==> config.mk <==
export PLATFORM = asap7
export DESIGN_NAME = phase_sequencer
export DESIGN_NICKNAME = d
export VERILOG_FILES = /design/src/rtl/phase_sequencer_pkg.sv /design/src/rtl/phase_sequencer_btn_sync.sv /design/src/rtl/phase_sequencer.sv
export SDC_FILE = /design/constraint.sdc
export NUM_CORES = 1
export LEC_CHECK = 0
export BUFFER_PORTS_ARGS = -buffer_cell BUFx3_ASAP7_75t_R
export CAP_MARGIN = 20
export CORE_ASPECT_RATIO = 0.6
export CORE_MARGIN = 1
export CORE_UTILIZATION = 56
export CORNER = TC
export DETAILED_ROUTE_END_ITERATION = 16
export PLACE_DENSITY = 0.82
export SETUP_SLACK_MARGIN = 50.0
export SYNTH_ARGS = -nofsm -noshare
export SYNTH_HDL_FRONTEND = slang
export SYNTH_HIERARCHICAL = 1
export SYNTH_MINIMUM_KEEP_SIZE = 0
export SYNTH_SLANG_ARGS = --single-unit
==> constraint.sdc <==
# times in ps, capacitances in fF
create_clock -name clock -period 370 [get_ports clock]
set_clock_uncertainty 20 [all_clocks]
set_input_delay 55.5 -clock clock [delete_from_list [all_inputs] [get_ports clock]]
set_output_delay 55.5 -clock clock [all_outputs]
set_load 2 [all_outputs]
==> src/rtl/phase_sequencer_pkg.sv <==
// Shared types and constants for the instruction phase sequencer.
// Holds the controller state enumeration, the six phase codes and the default counter width.
package phase_sequencer_pkg;

    typedef enum logic [1:0] {
        ST_IDLE = 2'd0,
        ST_RUN  = 2'd1,
        ST_STEP = 2'd2,
        ST_HALT = 2'd3
    } state_t;

    localparam logic [2:0] PH_0 = 3'b000;
    localparam logic [2:0] PH_1 = 3'b001;
    localparam logic [2:0] PH_2 = 3'b010;
    localparam logic [2:0] PH_3 = 3'b011;
    localparam logic [2:0] PH_4 = 3'b100;
    localparam logic [2:0] PH_5 = 3'b101;

    localparam int DEFAULT_COUNT_W = 16;

endpackage

==> src/rtl/phase_sequencer_btn_sync.sv <==
// Push-button conditioner: a 2-flop synchronizer followed by a rising-edge detector.
// It produces a one-cycle pulse for each rising edge of the raw button input.
module btn_sync (
    input  logic clock,
    input  logic reset,
    input  logic btn,
    output logic pulse
);

    logic sync1_reg;
    logic sync2_reg;
    logic prev_reg;

    always_ff @(posedge clock or posedge reset) begin
        if (reset) begin
            sync1_reg <= 1'b0;
            sync2_reg <= 1'b0;
            prev_reg  <= 1'b0;
        end else begin
            sync1_reg <= btn;
            sync2_reg <= sync1_reg;
            prev_reg  <= sync2_reg;
        end
    end

    // The pulse is high in the cycle after the synchronized level first rises.
    assign pulse = sync2_reg & ~prev_reg;

endmodule

==> src/rtl/phase_sequencer.sv <==
// Six-phase instruction sequencer with run, single-step, stop and halt control.
// It also counts retired instructions.
module phase_sequencer
    import phase_sequencer_pkg::*;
#(
    parameter int COUNT_W = DEFAULT_COUNT_W
) (
    input  logic               clock,
    input  logic               reset,
    input  logic               start,
    input  logic               stop,
    input  logic               step_mode,
    input  logic               hlt,
    output logic [2:0]         phase,
    output logic               running,
    output logic               halted,
    output logic               pc_we,
    output logic [COUNT_W-1:0] instr_count
);

    // Bit 0 carries start and bit 1 carries stop through identical conditioners.
    logic [1:0] btn_raw;
    logic [1:0] btn_pulse;
    logic       start_p;
    logic       stop_p;

    assign btn_raw = {stop, start};

    genvar gi;
    generate
        for (gi = 0; gi < 2; gi++) begin : g_btn
            btn_sync u_btn_sync (
                .clock (clock),
                .reset (reset),
                .btn   (btn_raw[gi]),
                .pulse (btn_pulse[gi])
            );
        end
    endgenerate

    assign start_p = btn_pulse[0];
    assign stop_p  = btn_pulse[1];

    state_t             state_reg,        state_next;
    logic [2:0]         phase_reg,        phase_next;
    logic [COUNT_W-1:0] count_reg,        count_next;
    logic               stop_pending_reg, stop_pending_next;

    always_ff @(posedge clock or posedge reset) begin
        if (reset) begin
            state_reg        <= ST_IDLE;
            phase_reg        <= PH_0;
            count_reg        <= '0;
            stop_pending_reg <= 1'b0;
        end else begin
            state_reg        <= state_next;
            phase_reg        <= phase_next;
            count_reg        <= count_next;
            stop_pending_reg <= stop_pending_next;
        end
    end

    always_comb begin
        state_next        = state_reg;
        phase_next        = phase_reg;
        count_next        = count_reg;
        stop_pending_next = stop_pending_reg;
        unique case (state_reg)
            ST_IDLE: begin
                phase_next        = PH_0;
                stop_pending_next = 1'b0;
                // A simultaneous stop suppresses the start.
                if (start_p && !stop_p) begin
                    state_next = step_mode ? ST_STEP : ST_RUN;
                end
            end
            ST_RUN, ST_STEP: begin
                if (phase_reg == PH_5) begin
                    phase_next        = PH_0;
                    stop_pending_next = 1'b0;
                    if (hlt) begin
                        state_next = ST_HALT;
                    end else begin
                        count_next = count_reg + COUNT_W'(1);
                        // A stop seen in this last phase still counts at this boundary.
                        if (state_reg == ST_STEP || stop_pending_reg || stop_p) begin
                            state_next = ST_IDLE;
                        end
                    end
                end else begin
                    phase_next = phase_reg + 3'd1;
                    if (state_reg == ST_RUN && stop_p) begin
                        stop_pending_next = 1'b1;
                    end
                end
            end
            ST_HALT: begin
                phase_next = PH_0;
            end
            default: begin
                state_next = ST_IDLE;
                phase_next = PH_0;
            end
        endcase
    end

    assign phase       = phase_reg;
    assign running     = (state_reg == ST_RUN) || (state_reg == ST_STEP);
    assign halted      = (state_reg == ST_HALT);
    assign pc_we       = running && (phase_reg == PH_5) && !hlt;
    assign instr_count = count_reg;

endmodule

Word-level counts from Yosys, hierarchy flattened
Cells that the tools add are included.
Widths: inputs -> output; s select.
Storage, ports and cells
  flip-flop bits (word level): 28
  latch bits: 0
  RAM bits: 0
  bits in read-only memories: 0
  output and inout bits: 22
  memories: 0
Cells by class
  add/sub/neg operators: 2
  $mul: 0
  divide/modulo/power cells: 0
  order comparisons: 0
  equality and inequality tests: 8
  shift-type cells: 0
  muxes and demuxes: 11
  bitwise logic cells: 5
  reductions and logical operators: 16
Operator list (number)
  $add 16x1->16 const B: 1
  $mux 2: 5
  $ne 3x3->1 const B: 2
  $pmux 3 s2: 1
  $eq 2x2->1 const B: 2
  $logic_and 1x1->1: 4
  $ne 2x2->1 const B: 2
  $pmux 2 s2: 1
  $reduce_and 4->1: 1
  $reduce_or 2->1: 2
  $add 3x1->3 const B: 1
  $eq 3x3->1 const B: 1
  $logic_or 1x1->1: 3
  $mux 3: 1
  $not 1->1: 3
  $reduce_and 3->1: 1
  $and 1x1->1: 2
  $eq 2x1->1 const B: 1
  $logic_not 1->1: 2
  $logic_not 2->1: 1
  $mux 1: 2
  $pmux 1 s2: 1
  $reduce_and 2->1: 1
  $reduce_bool 2->1: 1

Logic depth before layout (Yosys ltp)
Gate-level depths: netlist of run 1.
  depth after elaboration: 7
  depth in mapped cells: 7

Cells and area by module
Netlist of run 1, hierarchy kept.
Modules (own cells, without submodules)
  phase_sequencer: instances 1, cells each 128, area each 18.415 um2, seq. area each 8.340 um2
  btn_sync: instances 2, cells each 8, area each 1.502 um2, seq. area each 1.137 um2

Worst setup path before layout of run 1
No wires, ideal clock.
  path kind: reg2reg
  from: register state_reg[0]
  to: register count_reg[9] (netlist: instr_count[9])
  library setup time: 28.3 ps
  arrival time: 246.4 ps
  setup slack: 75.3 ps
  stages on the path, launching flop included: 8
  path through: DFFASRHQNx1 BUFx6f XNOR2x1 INVx2 AND4x2 BUFx6f AND4x2 XNOR2x1
On the way
  cells in the longest elaborated chain, start to end: 3
  elaborated cells between the ends (all ways): 4
  classes of those cells: eq/ne (2); reduce/logical (2)
Ends and longest elaborated chain
  start, declared: RTL line phase_sequencer.sv:44  | state_t state_reg, state_next;
  start signal, assigned: RTL line phase_sequencer.sv:56  | state_reg <= state_next;
  $eq 2x2->1 / $eq 2x1->1 (equally long branches): RTL line phase_sequencer.sv:68  | unique case (state_reg)
  $reduce_or 2->1 (*): RTL line phase_sequencer.sv:68
  $reduce_and 3->1 (no source line) (*)
  end signal, assigned: RTL line phase_sequencer.sv:58  | count_reg <= count_next;
  end, declared: RTL line phase_sequencer.sv:46  | logic [COUNT_W-1:0] count_reg, count_next;
Every way passes the cells marked *; elsewhere a longest branch is shown, timed or not.
A chain may end at the register's enable or synchronous reset.

Final worst setup path of run 1
  from: register phase_reg[2] (netlist: phase[2])
  to: output port pc_we
On the way
  cells in the longest elaborated chain, start to end: 3
Ends and longest elaborated chain
  start, declared: RTL line phase_sequencer.sv:45  | logic [2:0] phase_reg, phase_next;
  start signal, assigned: RTL line phase_sequencer.sv:57  | phase_reg <= phase_next;
  $eq 3x3->1: RTL line phase_sequencer.sv:110  | assign pc_we = running && (phase_reg == PH_5) && !hlt;
  $logic_and 1x1->1 (2 in a row): RTL line phase_sequencer.sv:110
  end, declared: RTL line phase_sequencer.sv:17  | output logic pc_we,
Every way passes these cells.

==> results.ini, run 1 <==
[status]
outcome=completed

[clock_tree]
clock_latency_ps=53
cts_tree=built
htree_levels=1
clk_pin_slew_ps=48
cts_sinks=28
cts-root-buf=BUFx2
ctsResizeCount=0
cts_max_path_buffers=2
cts-buffers-inserted=3

[global_route]
grt_use_m2_pct=16.3
grt_use_total_pct=7.11
grt_pass1_vias=1340
use_m3_pct=14.1
grt_overflow=0
grt_max_degree=23
gr-max-usage-layer=M2
use_m4_pct=2.54
grt_pass1_wl_um=607

[timing]
setup_tns_ps=0
hold_viol=0
layout_min_cycle_time_ps=312
clock.fmax_ghz=3.20
slew_violations=0
worst_slew_pin_slew_ps=186
rsz0062_at_grt=true
period_share_pct=84.3
relSlewSlack_pct=41.8
final-setup-viol-count=0

[synthesis]
yosys.area_share.adder_pct=0
synth_comb_area_leader=simple AND/OR/NAND/NOR gates
synth_xor_area_share_pct=11.7
async_reset_ff_share_pct=100
synth.top_cell.area_share_pct=49.6
synth-compound-area-share_pct=7.56
synth_area_leader_cell=DFFASRHQNx1
yosys.area_share.simple_pct=20.2
yosys_most_used_dff=DFFASRHQNx1
syn_avg_cell_area_um2=0.149
yosysSeqAreaShare_pct=49.6
synthCells=144
yosys_warnings=34
synth-seq-cells=28
syn_area_um2=21.4
synth.distinct_cells=28
synthTopCellsByArea=DFFASRHQNx1, INVx1, XNOR2x2, XNOR2x1, AND3x1

[critical_path]
critPathLaunch=phase[2]
startpoint_type=flop
arrival_ps=237
r2r_start=instr_count[2]
end_kind=output pin
critPathKind=flop to output pin
critPathRequiredTime_ps=295
path_max_fanout=5

[place]
dp_hpwl_um=272
gp_congestion=0.546
port_buffers=27
post_dp_cell_area_um2=25.3

[detailed_routing]
first_iter_violations=41
drt_first_pass_iters=4
antenna_left=0
routed_wl_um=359
via_per_inst=5.88
wire_per_inst_um=1.48
drc=0
num_vias=1422

[final_layout]
fin_area_um2=26.6
final_common_cell=BUFx3
final_nets=215
layout_common_cells=BUFx3, INVx1, DFFASRHQNx1, TIEHIx1, BUFx2
antenna_cells=0
drive_gt1_share_pct=35.1
area_delta_synth_final_pct=24.3
largest_reg_flops=16

[die]
io_pins=28
fp-row-count=17
dieArea_um2=67.8
initial_core_util_pct=58.8
die_h_um=6.79
die_w_um=9.98
coreArea_um2=36.4

[pwr]
leakagePower_uw=0.0199
ir_worst_vdd_mv=3.07
pwr_density_cell_nw_per_um2=10100

[min_path]
hold_path_class=input pin to flop
hold_start=hlt

[flow_run]
cap_violations=0

## worst paths after layout
path                            slack (ps)  cells after the start                             to
min in group asynchronous               11                      4  g_btn[0].u_btn_sync/sync1_reg
worst min-delay path                     3                      3                   state_reg[0]
worst max register to register          67                      4                instr_count[10]
worst max-delay path                    58                      3                          pc_we
worst min register to register          25                      1  g_btn[0].u_btn_sync/sync2_reg
max in group asynchronous              257                      3                instr_count[14]
## stage by stage
stage | util (%) | total power [uW] | hold WS, ps | setup slack [ps] | instances
after CTS | 71.9 | 252 | 1.81 | 50.1 | 237
after floorplan | - | 191 | 21.0 | 75.3 | 169
after global routing | 73.1 | 279 | 0.269 | 47.9 | 242
after global placement | 69.4 | 212 | 26.8 | 66.4 | 225
final | 73.1 | 270 | 3.00 | 58.0 | 242
after detailed placement | 69.4 | 214 | 28.1 | 59.8 | 225
## synthesized netlist by cell type (3+ instances only)
cell type,instances
INVx1,30
DFFASRHQNx1,28
AND3x1,8
XNOR2x2,8
NOR2x1,7
XNOR2x1,7
AND2x2,6
OR3x1,6
OR5x1,5
AO21x1,4
BUFx6f,3
NAND2x1,3
OA21x2,3
OR4x1,3
TIEHIx1,3
## cell families (layout without fill, tap and decap cells)
| logic type | count (synthesis) | count (layout) |
|---|---|---|
| flops | 28 | 28 |
| other cells | 3 | 28 |
| xor+xnor | 15 | 15 |
| buf+inv | 39 | 78 |
| simple gates | 45 | 45 |
| compound gates | 14 | 14 |
## report_power, final
part	switching [uW]	leakage (uW)	internal (uW)	total (uW)
logic	58.3	0.0144	65.1	123
clock network	27.3	0.000281	9.67	36.9
registers	15.4	0.00522	93.8	109
total	101	0.0199	169	270
## area by class of cell
class                           instances  area (um^2)
Tap cell                               34        0.991
Sequential cell                        28         10.6
Clock buffer                            3        0.219
Timing Repair Buffer                   41         3.50
Multi-Input combinational cell         74         8.46
Tie cell                               28         1.22
Inverter                               33         1.55
Clock inverter                          1       0.0729
Fill cell                             191         9.81
## what timing repair did
item | 4_1_cts | 5_1_grt
endpoints found under the setup margin | 1 | 1
endpoints found under the hold margin | 8 | 0
pin swaps | 1 | 1
hold buffers | 6 | 0
setup buffers | 2 | 5
## critical path, cell delays in order (launching register included)
cell and delay, ps:
DFFASRHQNx1 85, NOR2x1 33, AND4x2 43, BUFx3 22
## per-layer routing
layer | routed length [um] | vias up
M7 | 0 | -
M6 | 0 | 0
M5 | 15 | 0
M4 | 42 | 15
M3 | 166 | 109
M2 | 135 | 758
M1 | - | 540
(Power assumes the default switching activity.)
==> inputs of run 2 (changes only) <==
- CORE_UTILIZATION: 56 -> 51
- PLACE_DENSITY: 0.82 -> 0.78
- clock period: 370 -> 255 ps (I/O delays scaled with it)
==> run 2 against run 1 <==
Compared with the run above: the flow now finishes with violations (setup timing); flip-flop and latch count unchanged; global-route usage increased by 1.8 points; hold slack got worse by 2.5 ps; combinational power increased to 2.8 times the previous value; register-to-register slack got worse by 110 ps; wire length increased by 68%; critical path depth increased by 2; first-iteration DRC count increased by 2.4%; utilization increased by 15 points; design area increased by 33%; cell count increased by 29%; die area increased by 7.4%; largest power group unchanged.
==> results.ini, run 2 (synthesis gave the netlist of run 1 again) <==
[clock_tree]
cts-root-buf=BUFx2
cts_sinks=28
clock_latency_ps=55
cts_max_path_buffers=2
clk_pin_slew_ps=53
cts_tree=built
cts-buffers-inserted=3
htree_levels=1

[global_route]
grt_pass1_vias=1704
grt_use_total_pct=8.91
grt_overflow=0
grt_max_degree=23
grt_pass1_wl_um=820

[critical_path]
crit_end=pc_we
worst-path-buf-inv=3
slowest_stage=DFFASRHQNx1
end_kind=output pin
worst-path-stages=5
critPathLaunch=state_reg[1]
startpoint_type=flop
max_stage_delay_ps=79
critPathRequiredTime_ps=197
path_cells=XNOR2x1 -> INVx2 -> AND4x2 -> BUFx6f -> BUFx6f
cp_common_cell=BUFx6f
path_max_fanout=2
r2r_start=phase[2]
reg2reg_depth=6
arrival_ps=251
reg2reg_to=instr_count[5]
ff2ff_setup_slack_ps=-44
crit_family=flip-flops
critPathKind=flop to output pin

[final_layout]
final_common_cell=BUFx3
multiInputGateArea_um2=8.92
drive_gt1_share_pct=58.3
largest_reg_flops=16
layout_common_cells=BUFx3, BUFx6f, DFFASRHQNx1, TIEHIx1, BUFx2
fillers=124
antenna_cells=0
area_delta_synth_final_pct=65.9
regArea_um2=10.6
final_cells=312
final_core_util_pct=87.9
final_nets=283

[pwr]
leakagePower_uw=0.0372
ir_worst_vdd_mv=5.98
pwr_density_cell_nw_per_um2=15600

[detailed_routing]
num_vias=1893
routed_wl_um=602
first_iter_violations=42
drc=0
via_per_inst=6.07
drt_first_pass_iters=3
antenna_left=0
wire_per_inst_um=1.93

[timing]
period_share_pct=121
worst_slew_pin_slew_ps=72.6
rsz0062_at_grt=true
final-setup-viol-count=23
relSlewSlack_pct=77.3
slew_violations=0
layout_min_cycle_time_ps=309
clock.fmax_ghz=3.23
hold_viol=0
timing.hold.ws_ps=0.447
setup_tns_ps=-673
fin_ws_ps=-54.3

[place]
place_ws_ps=-22.8
gp_congestion=0.525
dp_hpwl_um=316
placedCellCount=253
port_buffers=27

[status]
violations=setup timing
outcome=finished, violations left

[die]
fp-row-count=18
die_h_um=7.02
die_w_um=10.4
initial_core_util_pct=53.0
coreArea_um2=40.4
dieArea_um2=72.8
io_pins=28

[flow_run]
cap_violations=0

[min_path]
hold_path_class=input pin to flop

==> run 2: cell types whose count changed in the layout (fill, tap and decap cells not counted), sizes merged <==
cell and delta:
BUF +68
==> run 2: metrics by stage <==
stage               instance area, um^2  total power, uW
global route                       35.5              563
detailed placement                 27.6              344
floorplan                          22.5              277
global placement                   27.6              340
CTS                                33.3              496
finish                             35.5              553
==> run 2: worst min path at each step <==
stage	from	endpoint	cells past startpoint
3_5_place_dp	start	g_btn[0].u_btn_sync/sync1_reg	1
6_report	hlt	state_reg[0]	4
4_1_cts	hlt	state_reg[0]	4
2_1_floorplan	reset	g_btn[0].u_btn_sync/prev_reg	1
3_3_place_gp	reset	g_btn[1].u_btn_sync/sync2_reg	2
5_1_grt	stop	g_btn[1].u_btn_sync/sync1_reg	4
==> run 2: layout make-up <==
type | count | share of cell area (%)
Timing Repair Buffer | 109 | 32.3
Tap cell | 36 | 2.95
Tie cell | 28 | 3.45
Clock inverter | 1 | 0.205
Inverter | 33 | 5.50
Multi-Input combinational cell | 74 | 25.1
Clock buffer | 3 | 0.616
Sequential cell | 28 | 29.9
==> run 2: tightest hold or removal path, stage by stage <==
cell and delay [ps]:
BUFx3 16, BUFx2 20, NAND2x1 13, AOI22x1 10
==> run 2: routing by layer <==
layer  track usage (%)  routed length [um]
M4                2.52                  72
M6                   0                   0
M5                2.26                  16
M7                   0                   0
M3                19.1                 309
M2                19.6                 205
==> run 2: where the power goes <==
group          internal (uW)  leakage [uW]  switching [uW]  total, uW
clock network           14.1      0.000281            42.5       56.6
registers                136       0.00522            14.5        150
logic                    204        0.0317             141        346
==> run 2: repair_timing <==
action / 4_1_cts / 5_1_grt
gates resized for setup: 65 / 16
hold endpoints to repair: 32 / 0
setup endpoints to repair: 42 / 44
hold buffers: 11 / 0
pin swaps: 22 / 7
setup buffers: 28 / 16
==> inputs of run 3 (changes only) <==
--- a/constraint.sdc
+++ b/constraint.sdc
@@ -5,2 +5,2 @@
 set_output_delay 38.25 -clock clock [all_outputs]
-set_load 2 [all_outputs]
+set_load 5 [all_outputs]
==> run 3 against run 2 <==
Compared with the run above: the flow still finishes with violations (setup timing); die area is the same; total power down 7.0%; sequential share of layout area increased by 0.96 points; design area is 3.1% lower; critical endpoint unchanged.
==> results.ini, run 3 (synthesis gave the netlist of run 1 again) <==
[clock_tree]
cts_max_path_buffers=2
htree_levels=1
cts-buffers-inserted=3
cts_sinks=28
cts-root-buf=BUFx2
cts_tree=built
clock_latency_ps=54
clk_pin_slew_ps=50

[timing]
layout_min_cycle_time_ps=314
timing.hold.ws_ps=4.44
relSlewSlack_pct=77.8
worst_slew_pin_slew_ps=70.9
clock.fmax_ghz=3.18
period_share_pct=123
final-setup-viol-count=22
hold_viol=0
fin_ws_ps=-59.4
rsz0062_at_grt=true
slew_violations=0

[die]
fp-row-count=18
io_pins=28
die_h_um=7.02
initial_core_util_pct=53.0
dieArea_um2=72.8
coreArea_um2=40.4
die_w_um=10.4

[critical_path]
path_max_fanout=2
ff2ff_setup_slack_ps=-46
startpoint_type=flop
end_kind=output pin
arrival_ps=256
critPathRequiredTime_ps=197
critPathKind=flop to output pin

[final_layout]
regArea_um2=10.6
final_core_util_pct=85.2
layout_common_cells=BUFx3, BUFx6f, DFFASRHQNx1, TIEHIx1, BUFx2
final_nets=275
final_cells=304
area_delta_synth_final_pct=60.7
largest_reg_flops=16
drive_gt1_share_pct=57.1
fillers=151
final_common_cell=BUFx3
multiInputGateArea_um2=8.75
antenna_cells=0

[place]
place_ws_ps=-29.5
placedCellCount=253
gp_congestion=0.526
port_buffers=27
dp_hpwl_um=303

[pwr]
pwr_density_cell_nw_per_um2=14900
ir_worst_vdd_mv=5.52
leakagePower_uw=0.0354
total_power_uw=514

[detailed_routing]
antenna_left=0
drc=0
num_vias=1770
drt_first_pass_iters=3
via_per_inst=5.82
wire_per_inst_um=1.67
first_iter_violations=30
routed_wl_um=507

[status]
violations=setup timing
outcome=finished, violations left

[global_route]
grt_use_total_pct=8.59
grt_pass1_wl_um=810
use_m3_pct=18.5
gr-max-usage-layer=M2
grt_use_m2_pct=19.1
use_m4_pct=2.85
grt_max_degree=23
grt_pass1_vias=1715
grt_overflow=0

[min_path]
hold_path_class=input pin to flop

[flow_run]
cap_violations=0

[run 3: layer usage]
layer / vias to the layer above / wire length (um)
M3: 144 / 266
M5: 0 / 11
M6: 0 / 0
M7: - / 0
M4: 18 / 55
M2: 949 / 175
M1: 659 / -
[run 3: final timing paths]
kind / startpoint / to / cells past startpoint
setup / recovery: state_reg[0] / pc_we / 5
hold / removal: stop / g_btn[1].u_btn_sync/sync1_reg / 4
setup reg to reg: state_reg[0] / instr_count[9] / 7
hold reg to reg: g_btn[1].u_btn_sync/sync1_reg / g_btn[1].u_btn_sync/sync2_reg / 1
max in group asynchronous: reset / stop_pending_reg / 5
min in group asynchronous: reset / g_btn[1].u_btn_sync/sync2_reg / 5
[run 3: power breakdown]
group / total (uW) / internal, uW / switching [uW]
Clock: 54.4 / 14.0 / 40.4
Sequential: 149 / 136 / 12.7
Combinational: 311 / 164 / 147
[run 3: worst max-delay path, cell delays in order, from the launching register on]
cell and delay (ps):
DFFASRHQNx1 77, XNOR2x1 34, INVx3 12, AND4x2 40
BUFx6f 20, BUFx6f 17
[run 3: area by class of cell]
class / instances / area share [%]
Sequential cell: 28 / 30.8
Timing Repair Buffer: 101 / 30.6
Multi-Input combinational cell: 74 / 25.4
Inverter: 33 / 5.72
Tie cell: 28 / 3.56
Tap cell: 36 / 3.05
Clock buffer: 3 / 0.635
Clock inverter: 1 / 0.212
[run 3: through the flow]
stage / TNS (ps) / area [um^2]
after floorplan: -449 / 22.5
after detailed placement: -132 / 27.6
after global placement: -97.6 / 27.6
after CTS: -363 / 33.3
final: -543 / 34.4
after global routing: -674 / 34.4
[run 3: repair_timing]
action                                  4_1_cts  5_1_grt
hold buffers                                 11        1
endpoints found under the setup margin       41       44
gates resized for setup                      77       13
hold endpoints to repair                     32        1
pin swaps                                     6       18
setup buffers                                30        5
